[config.mk]
export PLATFORM = ihp-sg13g2
export DESIGN_NAME = hazard_stall_controller
export DESIGN_NICKNAME = d
export VERILOG_FILES = /design/src/rtl/hazard_stall_controller.sv
export SDC_FILE = /design/constraint.sdc
export NUM_CORES = 1
export LEC_CHECK = 0
export BUFFER_PORTS_ARGS = -buffer_cell sg13g2_buf_4
export CORE_AREA = 18 18 81 84
export DETAILED_ROUTE_END_ITERATION = 12
export DIE_AREA = 0 0 99 102
export PLACE_DENSITY = 0.75
export SYNTH_ARGS = -nofsm -noshare
export SYNTH_HDL_FRONTEND = slang
export SYNTH_SLANG_ARGS = --single-unit
[constraint.sdc]
create_clock -name clk -period 2.91 [get_ports clk]
set_clock_uncertainty 0.15 [all_clocks]
set_input_delay 0.4365 -clock clk [delete_from_list [all_inputs] [get_ports clk]]
set_output_delay 0.4365 -clock clk [all_outputs]
set_load 0.05 [all_outputs]
[src/rtl/hazard_stall_controller.sv]
// Load-use / memory-wait / branch-flush sequencing for the five-stage sail-core pipeline.
// Optional build macro STALL_COUNTER_EN enables the saturating stall_cycles counter.
module hazard_stall_controller #(
  parameter int LOAD_LAT    = 1,
  parameter int MEM_TIMEOUT = 15,
  parameter int CNT_W       = 32
) (
  input  logic             clk,
  input  logic             rst_n,
  input  logic [4:0]       id_rs1,
  input  logic [4:0]       id_rs2,
  input  logic             id_use_rs1,
  input  logic             id_use_rs2,
  input  logic [4:0]       ex_rd,
  input  logic             ex_memread,
  input  logic             ex_branch_taken,
  input  logic             mem_req,
  input  logic             mem_ready,
  output logic             pc_hold,
  output logic             ifid_hold,
  output logic             ifid_flush,
  output logic             idex_bubble,
  output logic             exmem_hold,
  output logic             memwb_bubble,
  output logic [1:0]       state,
  output logic             mem_err,
  output logic [CNT_W-1:0] stall_cycles
);
  typedef enum logic [1:0] {RUN = 2'd0, LOAD_STALL = 2'd1, MEM_WAIT = 2'd2} state_t;

  localparam logic [7:0] TMO = 8'(MEM_TIMEOUT);

  state_t     state_q, state_nxt;
  logic [2:0] bub_cnt, bub_nxt;
  logic [7:0] wait_cnt, wait_nxt;
  logic       load_use, mem_busy, eval_run;
  logic       ph, ih, iflush, ib, eh, mb;

  assign load_use = ex_memread && (ex_rd != 5'd0) &&
                    ((id_use_rs1 && id_rs1 == ex_rd) || (id_use_rs2 && id_rs2 == ex_rd));
  assign mem_busy = mem_req && !mem_ready;

  always_comb begin
    ph = 1'b0; ih = 1'b0; iflush = 1'b0; ib = 1'b0; eh = 1'b0; mb = 1'b0;
    state_nxt = state_q;
    bub_nxt   = bub_cnt;
    wait_nxt  = wait_cnt;
    eval_run  = 1'b0;
    case (state_q)
      RUN: eval_run = 1'b1;
      LOAD_STALL: begin
        // EX holds a bubble here, so a taken-branch indication is meaningless
        if (mem_busy) begin
          ph = 1'b1; ih = 1'b1; eh = 1'b1; mb = 1'b1;
          state_nxt = MEM_WAIT;
          wait_nxt  = 8'd0;
          bub_nxt   = 3'd0;
        end else begin
          ph = 1'b1; ih = 1'b1; ib = 1'b1;
          bub_nxt = bub_cnt - 3'd1;
          if (bub_cnt <= 3'd1) begin
            state_nxt = RUN;
            bub_nxt   = 3'd0;
          end
        end
      end
      MEM_WAIT: begin
        if (mem_busy) begin
          ph = 1'b1; ih = 1'b1; eh = 1'b1; mb = 1'b1;
          if (wait_cnt != TMO) wait_nxt = wait_cnt + 8'd1;
        end else begin
          eval_run = 1'b1;
        end
      end
      default: state_nxt = RUN;
    endcase

    // Release cycle of MEM_WAIT behaves exactly like RUN
    if (eval_run) begin
      state_nxt = RUN;
      if (mem_busy) begin
        ph = 1'b1; ih = 1'b1; eh = 1'b1; mb = 1'b1;
        state_nxt = MEM_WAIT;
        wait_nxt  = 8'd0;
      end else if (ex_branch_taken) begin
        iflush = 1'b1; ib = 1'b1;
      end else if (load_use) begin
        ph = 1'b1; ih = 1'b1; ib = 1'b1;
        if (LOAD_LAT > 1) begin
          state_nxt = LOAD_STALL;
          bub_nxt   = 3'(LOAD_LAT - 1);
        end
      end
    end
  end

  always_ff @(posedge clk or negedge rst_n) begin
    if (!rst_n) begin
      state_q  <= RUN;
      bub_cnt  <= 3'd0;
      wait_cnt <= 8'd0;
      mem_err  <= 1'b0;
    end else begin
      state_q  <= state_nxt;
      bub_cnt  <= bub_nxt;
      wait_cnt <= wait_nxt;
      if (state_q == MEM_WAIT && mem_busy && wait_nxt == TMO) mem_err <= 1'b1;
    end
  end

  // Inputs may be live during reset; gate controls so reset truly quiesces the pipe
  assign pc_hold      = rst_n & ph;
  assign ifid_hold    = rst_n & ih;
  assign ifid_flush   = rst_n & iflush;
  assign idex_bubble  = rst_n & ib;
  assign exmem_hold   = rst_n & eh;
  assign memwb_bubble = rst_n & mb;
  assign state        = state_q;

`ifdef STALL_COUNTER_EN
  always_ff @(posedge clk or negedge rst_n) begin
    if (!rst_n)                             stall_cycles <= '0;
    else if (pc_hold && !(&stall_cycles))   stall_cycles <= stall_cycles + 1'b1;
  end
`else
  assign stall_cycles = '0;
`endif

endmodule

Word-level counts from Yosys, hierarchy flattened --
Cells that the tools add are included.
Word-level totals: bits in registers 14, latch bits 0, bits in writable memories 0, memory bits (read-only) 0, input port bits 23, output and inout bits 41, logic and storage cells 65, memories 0
Cells by class: add/subtract/negate cells 2, multiply operators 0, div/mod/pow operators 0, order comparisons 1, equal/unequal tests 8, shift-type cells 0, muxes and demuxes 32, bitwise logic cells 4, reduce and logical (&&, ||, !) cells 14
Operators by type and width (number):
- 8-bit 2-to-1 mux | 5
- 1-bit 2-to-1 mux | 17
- 8-bit one-hot mux with 2 select lines | 1
- 5-bit == test | 2
- 8-bit by 1-bit adder with 8-bit output (second input constant) | 1
- 8-bit by 4-bit == test with 1-bit output (second input constant) | 1
- 2-bit 2-to-1 mux | 4
- 8-bit by 4-bit inequality test with 1-bit output (second input constant) | 1
- 1-bit logical AND | 7
- 3-bit 2-to-1 mux | 2
- 5-bit nonzero test | 1
- 1-bit AND | 4
- 4-bit inequality test (second input constant) | 1
- 1-bit one-hot mux with 2 select lines | 2
- 2-bit one-hot mux with 2 select lines | 1
- 2-bit OR reduction | 2
- 3-bit by 1-bit <= comparator with 1-bit output (second input constant) | 1
- 3-bit by 1-bit subtractor with 3-bit output (second input constant) | 1
- 2-bit by 1-bit == test with 1-bit output (second input constant) | 1
- 2-bit == test (second input constant) | 1
- 2-bit zero test | 1
- 2-bit by 1-bit inequality test with 1-bit output (second input constant) | 1
- 2-bit AND reduction | 1
- 1-bit zero test | 1
- 1-bit logical OR | 1

Longest topological paths before layout --
Gate-level depths: netlist of the first run.
depth in word-level cells 9, depth in mapped cells 6, depth with buffers taken out 6

Worst setup path before layout of the first run --
Ideal clock, no wire load.
kind input -> output, start input port mem_ready, end output port pc_hold, data arrival time 1.658 ns, data required time 2.324 ns, setup slack 0.665 ns, stages on the path 5, path buffers 2, cell sequence nand2b_2 > buf_1 > nor2_1 > or2_1 > buf_1
On the way: cells in the longest elaborated chain, start to end 9, elaborated cells between the ends (all ways) 11, those cells by class mux: 8; bitwise: 1; reduce/logical: 2
RTL lines:
- start: declaration | RTL line 18 | input logic mem_ready,
- 1-bit zero test (*) | RTL line 41 | assign mem_busy = mem_req && !mem_ready;
- 1-bit logical AND (*) | RTL line 41
- 1-bit 2-to-1 mux
- 1-bit one-hot mux with 2 select lines
- 1-bit 2-to-1 mux (3 in a row)
- 1-bit 2-to-1 mux (*)
- 1-bit AND (*)
- end: declaration | RTL line 19 | output logic pc_hold,
Mark *: on every way between the ends. The rest lies on a longest branch, timed or not.

Worst setup path in the final report of the first run --
start input port ex_rd[2], end output port pc_hold
On the way: cells in the longest elaborated chain, start to end 9, elaborated cells between the ends (all ways) 13, those cells by class eq/ne: 2; mux: 4; bitwise: 1; reduce/logical: 6
RTL lines:
- start: declaration | RTL line 14 | input logic [4:0] ex_rd,
- 5-bit == test | RTL line 40 | ((id_use_rs1 && id_rs1 == ex_rd) || (id_use_rs2 && id_rs2 == ex_rd));
- 1-bit logical AND | RTL line 40
- 1-bit logical OR | RTL line 40
- 1-bit logical AND (*) | RTL line 39 | assign load_use = ex_memread && (ex_rd != 5'd0) &&
- 1-bit 2-to-1 mux (*) | RTL line 87 | end else if (load_use) begin
- 1-bit 2-to-1 mux (*) | RTL line 85 | end else if (ex_branch_taken) begin
- 1-bit 2-to-1 mux (*) | RTL line 81 | if (mem_busy) begin
- 1-bit 2-to-1 mux (*) | RTL line 79 | if (eval_run) begin
- 1-bit AND (*) | RTL line 112 | assign pc_hold = rst_n & ph;
Marked as above.

==> results of run 1 <==
## cells by family (layout without fill, tap and decap cells)
family                    Yosys count  in the layout
AOI/OAI and AO/OA                  24             24
DFF                                10             10
muxes                               1              1
and+or+nand+nor                    29             29
other                               1             33
buffers and inverters              50             50
xor gates and xnor gates           10             10
## state kept, by name, indices dropped and copies added, names as in the netlist
register / count
mem_err: 1
wait_cnt: 8
state: 1
## path summary, 6_finish.rpt
check                                       from                    end  slack [ns]
min                          mem_err$_DFFE_PN0P_    mem_err$_DFFE_PN0P_        0.14
max reg2reg                wait_cnt[1]$_DFF_PN0_    mem_err$_DFFE_PN0P_        1.56
max                                     ex_rd[2]                pc_hold        1.04
min reg2reg                  mem_err$_DFFE_PN0P_    mem_err$_DFFE_PN0P_        0.14
min in group asynchronous                  rst_n  wait_cnt[0]$_DFF_PN0_        0.33
max in group asynchronous                  rst_n    mem_err$_DFFE_PN0P_        2.05
## Yosys cell counts, types with 2 or more instances
cell type	number
xor2_1	8
xnor2_1	2
and4_1	2
a21oi_1	5
and2_1	2
nor3_1	3
nor2_1	2
or2_1	2
inv_1	12
nand4_1	4
dfrbpq_1	10
and3_1	2
nand3_1	3
buf_1	36
nor4_1	3
o21ai_1	12
nor4_2	2
a22oi_1	6
## metal layers
layer	vias up	track usage [%]	share of wire, %
Metal5	-	0	0
Metal4	0	0.188	3.1
Metal3	24	8.25	43
Metal2	355	14.2	54
Metal1	432	-	-
## per-stage QoR
stage | hold WS [ns] | std cells | cell area, µm² | util (%)
floorplan | 0.160 | 157 | 1810 | -
global placement | 0.130 | 154 | 1990 | 49.7
detailed placement | 0.130 | 154 | 1990 | 49.7
CTS | 0.145 | 157 | 2020 | 50.4
global route | 0.171 | 157 | 2020 | 50.4
finish | 0.138 | 157 | 2020 | 50.4
## power by group through the flow
stage / clock [mW] / combinational (mW) / sequential, mW
final: 0.0468 / 0.117 / 0.210
after global routing: 0.0553 / 0.126 / 0.211
after CTS: 0.0480 / 0.114 / 0.210
after detailed placement: 0 / 0.114 / 0.212
after global placement: 0 / 0.110 / 0.212
after floorplan: 0 / 0.0952 / 0.211
## critical path, stage by stage
cell	delay, ns
buf_4	0.07
xor2_1	0.10
nor4_1	0.17
a22oi_1	0.11
nor4_1	0.15
or2_1	0.12
buf_4	0.13
## cell type report
cell class | instances | area [µm²] | area share [%]
multi-input combinational | 64 | 724 | 35.8
sequential | 10 | 490 | 24.2
timing repair buffer | 34 | 464 | 23.0
tie | 33 | 240 | 11.8
inverter | 13 | 76.2 | 3.77
clock buffer | 3 | 27.2 | 1.35
==> impl_metrics.tcl, run 1 <==
set metrics [dict create \
    outcome "complete, no violations" \
    p_leak_nw 132 \
    wirelength_um 3860 \
    die_w_um 99 \
    numClockSinks 10 \
    core_area_mm2 0.00401 \
    power.switching_mw 0.118 \
    wire_per_inst_um 24.6 \
    cts-hold-fix-buffers 0 \
    yosysSeqAreaShare_pct 31.0 \
    vias_per_cell 5.17 \
    synth.distinct_cells 27 \
    worst_ir_drop_vdd_v 0.000587 \
    synth.area.mux_share_pct 1.15 \
    grt_use_total_pct 5.52 \
    cts_buffers 3 \
    min_period_ns 1.87 \
    hp-class "flip-flop to flip-flop" \
    p_clk_share_pct 12.5 \
    yosys_most_used_dff "dfrbpq_1" \
    place.gp.congestion 0.590 \
    synth_top_area_cell "dfrbpq_1" \
    fin_setup_tns_ns 0 \
    cts_setup_buffers 0 \
    fanout_violations 0 \
    post_cts_resized 0 \
    power_mw 0.373 \
    drive_gt1_share_pct 23.6 \
    fin_ws_ns 1.04 \
    startpoint_type "primary input" \
    ioPinCount 64 \
    syn_inst 125 \
    final.fill_count 256 \
    synth-simple-area-share_pct 20.8 \
    hold_depth 2 \
    n_tap_cell 0 \
    cts_tree "done" \
    final_max_slew_viol_count 0 \
    setup_viol 0 \
    synth_comb_area_leader "buffers and inverters" \
    grt_pass1_vias 864 \
    postSynthAreaPerCell_um2 12.7 \
    insertion_delay_ns 0.16 \
    max_freq_ghz 0.534 \
    r2r.worst_path.cells 6 \
    cts-root-buf "buf_2" \
    power_frac_seq_pct 56.2 \
    intPower_mw 0.255 \
    portBuffers 30 \
    start_util_pct 39.5 \
    htreeDepth 1 \
    drc_errors 0 \
    antenna_found_initial 0 \
    area_growth_pct 27.8 \
    wl_metal4_um 118 \
    pre_cts_ws_ns 1.03 \
    die_h_um 102 \
    synth_compound_area_share_pct 14.7 \
    hpwlAfterDp_um 3350 \
    synth_warnings 1 \
    final_nets 182 \
    cp-end-kind "output port" \
    synthTopCellsByArea "dfrbpq_1 31%, buf_1 17%, xor2_1 7.3%" \
    drt_iter0_markers 88 \
    worstSetupPathType "primary input to output port" \
    p_comb_share_pct 31.3 \
    metal2Wirelength_um 2080 \
    grt-ovfl-total 0 \
    final_hold_viol_count 0 \
    layout_common_cells "33 x tielo, 30 x buf_4, 12 x inv_1, 12 x o21ai_1, 10 x dfrbpq_1" \
    cts_max_path_buffers 2 \
    maxSlewHeadroom_pct 90.1 \
    postRouteAntennaNets 0 \
    rsz0062_at_grt "false" \
    vias 811 \
    die_area_mm2 0.0101 \
    cellPowerDensity_mw_per_mm2 185 \
    worstPathRequired_ns 2.32 \
    ys_seq_elements 10 \
    wl_metal3_um 1660 \
    firstDrtPassIters 4 \
    crit_arrival_ns 1.29 \
    cts.clk_slew.worst_paths_ns 0.05 \
    synth_xor_area_share_pct 9.18 \
    swShare_pct 31.7 \
    grt_pass1_wl_um 6040 \
    tightest_slew_ns 0.247 \
    max_cap_viol_count 0 \
    num_rows 17 \
    synth_area_mm2 0.00158 \
    synth_top_area_share_pct 31.0 \
    diodes 0 \
    min_period_over_period_pct 64.4 \
    layout_commonest_cell "tielo" \
    crit_fanout 3 \
    grt_max_degree 9 \
]
Power figures use the tool's default switching activity.
==> inputs of run 2 (changes only) <==
==> constraint.sdc (replaced) <==
create_clock -name clk -period 1.95 [get_ports clk]
set_clock_uncertainty 0.15 [all_clocks]
set_input_delay 0.2925 -clock clk [delete_from_list [all_inputs] [get_ports clk]]
set_output_delay 0.2925 -clock clk [all_outputs]
set_load 0.05 [all_outputs]
==> run 2 against run 1 <==
Compared with the run above:
- sequential power grew 49%
- worst setup slack lost 0.70 ns
- final area grew 0.18%
- register-to-register slack lost 0.88 ns
- via count shrank 0.99%
- combinational power grew 48%
- flip-flop and latch count is the same
- core utilization grew 0.091 points
- clock power grew 58%
- hold slack gained 0.0057 ns
- critical path type unchanged
==> impl_metrics.tcl, run 2 (synthesis gave the netlist of run 1 again) <==
set metrics [dict create \
    final.fill_count 239 \
    cp-end-kind "output port" \
    n_tap_cell 0 \
    layout_common_cells "33 x tielo, 30 x buf_4, 12 x inv_1, 12 x o21ai_1, 10 x dfrbpq_1" \
    worstSetupPathType "primary input to output port" \
    wirelength_um 3870 \
    outcome "complete, no violations" \
    fin_setup_tns_ns 0 \
    worst-path-buf-inv 2 \
    cts_tree "done" \
    fin_cells 157 \
    diodes 0 \
    crit_arrival_ns 1.17 \
    grt_use_total_pct 5.55 \
    hpwlAfterDp_um 3360 \
    cp_slowest_stage_delay_ns 0.18 \
    cts_setup_buffers 0 \
    cellPowerDensity_mw_per_mm2 276 \
    dp.cells 154 \
    regMostFlops "wait_cnt" \
    startpoint_type "primary input" \
    final_hold_viol_count 0 \
    wl_metal4_um 77 \
    layout_commonest_cell "tielo" \
    htreeDepth 1 \
    vias 803 \
    ioPinCount 64 \
    hp-class "flip-flop to flip-flop" \
    min_period_over_period_pct 82.7 \
    portBuffers 30 \
    worst_ir_drop_vdd_v 0.00179 \
    grt_max_degree 9 \
    fanout_violations 0 \
    insertion_delay_ns 0.17 \
    firstDrtPassIters 4 \
    cts.clk_slew.worst_paths_ns 0.07 \
    final_max_slew_viol_count 0 \
    path_cells "buf_4 > xor2_1 > nor4_1 > a22oi_1 > nor4_1 > or2_1 > buf_4" \
    max_cap_viol_count 0 \
    start_util_pct 39.5 \
    grt_pass1_vias 859 \
    crit_family "simple AND/OR/NAND/NOR gates" \
    largest_reg_flops 8 \
    setup_viol 0 \
    p_leak_nw 136 \
    wl_metal3_um 1780 \
    drt_iter0_markers 60 \
    cts-hold-fix-buffers 0 \
    rsz0062_at_grt "false" \
    maxSlewHeadroom_pct 89.1 \
    final_nets 182 \
    power_mw 0.560 \
    tightest_slew_ns 0.272 \
    cpMaxStageDelayCell "nor4_1" \
    crit_fanout 3 \
    num_rows 17 \
    area_growth_pct 28.0 \
    cts_max_path_buffers 2 \
    max_freq_ghz 0.620 \
    grt-ovfl-total 0 \
    drc_errors 0 \
    antenna_found_initial 0 \
    metal2Wirelength_um 2020 \
    numClockSinks 10 \
    postRouteAntennaNets 0 \
    wire_per_inst_um 24.7 \
    core_area_mm2 0.00401 \
    die_h_um 102 \
    cts-root-buf "buf_2" \
    place.gp.congestion 0.607 \
    die_area_mm2 0.0101 \
    post_cts_resized 0 \
    vias_per_cell 5.11 \
    drive_gt1_share_pct 24.2 \
    worstPathRequired_ns 1.51 \
    grt_pass1_wl_um 5960 \
    cts_buffers 3 \
    die_w_um 99 \
    min_period_ns 1.61 \
]
[run 2: cell count changes in the layout (fill, tap and decap cells not counted)]
cell and change:
nor2_2 +1, nor2_1 -1
[run 2: routing by layer]
layer	share of wire (%)	GRT usage [%]	vias to the layer above
Metal1	-	-	431
Metal4	2.0	0.282	0
Metal2	52	13.8	358
Metal5	0	0	-
Metal3	46	8.62	14
[run 2: worst paths after layout]
check / slack (ns) / cells past startpoint / startpoint / endpoint
max: 0.34 / 7 / ex_rd[1] / ifid_hold
max reg2reg: 0.68 / 5 / wait_cnt[0]$_DFF_PN0_ / mem_err$_DFFE_PN0P_
max in group asynchronous: 1.21 / 2 / rst_n / wait_cnt[1]$_DFF_PN0_
min reg2reg: 0.14 / 2 / mem_err$_DFFE_PN0P_ / mem_err$_DFFE_PN0P_
min in group asynchronous: 0.17 / 1 / rst_n / mem_err$_DFFE_PN0P_
min: 0.14 / 2 / mem_err$_DFFE_PN0P_ / mem_err$_DFFE_PN0P_
[run 2: report_power, final]
part / total (mW) / internal, mW / switching (mW)
combinational: 0.173 / 0.0522 / 0.121
clock: 0.0740 / 0.0307 / 0.0433
sequential: 0.313 / 0.297 / 0.0153
total: 0.560 / 0.380 / 0.179
[run 2: final cells by class]
cell class / count / area (µm²) / share of cell area [%]
repair buffers: 34 / 464 / 22.9
inverters: 13 / 76.2 / 3.76
multi-input cells: 64 / 728 / 35.9
clock buffers: 3 / 27.2 / 1.34
flip-flops and latches: 10 / 490 / 24.2
tie cells: 33 / 240 / 11.8
[run 2: stage by stage]
step / hold slack, ns / instance area, µm² / util (%) / setup slack, ns
final: 0.143 / 2020 / 50.5 / 0.338
after global routing: 0.150 / 2020 / 50.5 / 0.289
after global placement: 0.126 / 2000 / 49.8 / 0.364
after CTS: 0.147 / 2020 / 50.5 / 0.331
after detailed placement: 0.127 / 2000 / 49.8 / 0.325
after floorplan: 0.160 / 1820 / - / 0.185
[run 2: worst reg2reg max path, stage delays in order, from the launching register on]
cell and delay, ns:
dfrbpq_1 0.28, nand4_1 0.29, or2_1 0.17, a21oi_1 0.08, o21ai_1 0.08, o21ai_1 0.09
==> inputs of run 3 (changes only) <==
--- a/config.mk
+++ b/config.mk
@@ -6,10 +6,9 @@
 export NUM_CORES = 1
 export LEC_CHECK = 0
 export BUFFER_PORTS_ARGS = -buffer_cell sg13g2_buf_4
-export CORE_AREA = 18 18 81 84
+export CORE_UTILIZATION = 40
 export DETAILED_ROUTE_END_ITERATION = 12
-export DIE_AREA = 0 0 99 102
-export PLACE_DENSITY = 0.75
+export PLACE_DENSITY = 0.77
 export SYNTH_ARGS = -nofsm -noshare
 export SYNTH_HDL_FRONTEND = slang
 export SYNTH_SLANG_ARGS = --single-unit
==> constraint.sdc (replaced) <==
create_clock -name clk -period 1.35 [get_ports clk]
set_clock_uncertainty 0.15 [all_clocks]
set_input_delay 0.2025 -clock clk [delete_from_list [all_inputs] [get_ports clk]]
set_output_delay 0.2025 -clock clk [all_outputs]
set_load 0.05 [all_outputs]
==> run 3 against run 2 <==
Compared with the run above:
- the flow now finishes with violations (negative setup slack)
- power up 48%
- register-to-register slack got worse by 0.62 ns
- combinational power rose by 59%
- global-route usage up 0.67 points
- core utilization increased by 8.3 points
- via count rose by 12%
- clock power up 36%
==> impl_metrics.tcl, run 3 (synthesis gave the netlist of run 1 again) <==
set metrics [dict create \
    wire_per_inst_um 25.5 \
    firstDrtPassIters 4 \
    cp-end-kind "output port" \
    maxSlewHeadroom_pct 91.0 \
    cts.clk_slew.worst_paths_ns 0.05 \
    rrSetupSlack_ns 0.06 \
    r2r.worst_path.cells 5 \
    layout_common_cells "33 x tielo, 21 x buf_4, 12 x inv_1, 12 x o21ai_1, 10 x dfrbpq_1" \
    min_period_ns 1.39 \
    worstSetupPathType "primary input to output port" \
    start_util_pct 41.9 \
    fin_cells 164 \
    antenna_found_initial 0 \
    drc_errors 0 \
    htreeDepth 1 \
    final_nets 189 \
    max_freq_ghz 0.717 \
    top_layer_used "Metal5" \
    diodes 0 \
    vias 897 \
    die_area_mm2 0.00958 \
    violations "negative setup slack" \
    cts_tree "done" \
    cts_max_path_buffers 2 \
    fin_ws_ns -0.0450 \
    timing.hold.ws_ns 0.0746 \
    die_h_um 97.9 \
    metal2Wirelength_um 2490 \
    setup_viol 3 \
    worstPathRequired_ns 1.00 \
    die_w_um 97.9 \
    timing.rr.start "wait_cnt[6]$_DFF_PN0_" \
    drt_iter0_markers 83 \
    regMostFlops "wait_cnt" \
    tightest_slew_ns 0.227 \
    final-seq-area_um2 490 \
    startpoint_type "primary input" \
    insertion_delay_ns 0.16 \
    grt-ovfl-total 0 \
    timing.rr.end "mem_err$_DFFE_PN0P_" \
    rsz0062_at_grt "true" \
    hpwlAfterDp_um 3420 \
    num_rows 16 \
    final_max_slew_viol_count 0 \
    postRouteAntennaNets 0 \
    cts-hold-fix-buffers 0 \
    grt_max_degree 9 \
    crit_arrival_ns 1.04 \
    fanout_violations 0 \
    layout_commonest_cell "tielo" \
    numClockSinks 10 \
    worst_ir_drop_vdd_v 0.00338 \
    grt_pass1_wl_um 6270 \
    min_period_over_period_pct 103 \
    cts_buffers 3 \
    ioPinCount 64 \
    wirelength_um 4180 \
    wl_metal4_um 226 \
    grt_pass1_vias 892 \
    core_area_mm2 0.00377 \
    max_cap_viol_count 0 \
    grt_use_total_pct 6.22 \
    crit_start "id_rs2[2]" \
    drive_gt1_share_pct 26.8 \
    final.fill_count 213 \
    cellPowerDensity_mw_per_mm2 375 \
    crit_fanout 2 \
    dp.cells 160 \
    p_leak_nw 112 \
    area_growth_pct 40.1 \
    wl_metal3_um 1470 \
    largest_reg_flops 8 \
    cts-root-buf "buf_2" \
    cp-endpoint "idex_bubble" \
    vias_per_cell 5.47 \
    final_hold_viol_count 0 \
    outcome "finished, violations left" \
    portBuffers 30 \
    n_tap_cell 0 \
    multiInputGateArea_um2 762 \
    hp-class "primary input to async pin" \
    place.gp.congestion 0.532 \
]
-- run 3: cell count changes in the layout (fill, tap and decap cells not counted) --
cell / previous run / this run
buf_4: 30 / 21
buf_8: 0 / 8
buf_1: 4 / 9
nor4_1: 3 / 0
nor4_2: 2 / 5
buf_2: 3 / 5
buf_16: 0 / 1
or2_1: 2 / 1
or2_2: 0 / 1
-- run 3: critical path, stage by stage --
cell	delay, ns
buf_8	0.06
xor2_1	0.12
nor4_2	0.17
a22oi_1	0.14
o21ai_1	0.11
and3_1	0.15
buf_8	0.10
-- run 3: cell type report --
cell class,count,area share [%]
Multi-Input combinational cell,64,34.4
Timing Repair Buffer,41,28.1
Sequential cell,10,22.1
Tie cell,33,10.8
Inverter,13,3.44
Clock buffer,3,1.23
-- run 3: how the worst min path moves through the flow --
stage | startpoint | to | slack (ns) | depth (start not counted)
after floorplan | rst_n | mem_err$_DFFE_PN0P_ | 0.15 | 0
after global placement | mem_err$_DFFE_PN0P_ | mem_err$_DFFE_PN0P_ | 0.13 | 2
after detailed placement | mem_err$_DFFE_PN0P_ | mem_err$_DFFE_PN0P_ | 0.13 | 2
after CTS | rst_n | state[1]$_DFFE_PN0P_ | 0.07 | 1
after global routing | rst_n | state[1]$_DFFE_PN0P_ | 0.06 | 1
final | rst_n | state[1]$_DFFE_PN0P_ | 0.07 | 1
-- run 3: power by group --
group | internal (mW) | switching [mW]
clock | 0.0441 | 0.0573
combinational | 0.0925 | 0.183
sequential | 0.430 | 0.0240
-- run 3: repair_timing --
item                       in CTS  in global routing
pin swaps                       7                  5
hold endpoints to repair        0                  0
setup buffers                   0                  2
gates resized for setup        12                  2
setup endpoints to repair       3                  4
-- run 3: routing by layer --
layer	track usage, %	vias up
Metal1	-	445
Metal2	18.4	399
Metal3	7.77	45
Metal4	0.210	8
Metal5	0	-
-- run 3: metrics by stage --
stage	area (µm²)	setup slack, ns	TNS [ns]	power [mW]	util (%)
2_1_floorplan	1840	-0.00367	-0.00367	0.664	-
3_3_place_gp	2040	-0.0471	-0.130	0.698	54.1
3_5_place_dp	2040	-0.0798	-0.192	0.707	54.1
4_1_cts	2180	-0.00274	-0.00501	0.822	57.8
5_1_grt	2220	-0.0871	-0.250	0.866	58.8
6_report	2220	-0.0450	-0.126	0.831	58.8
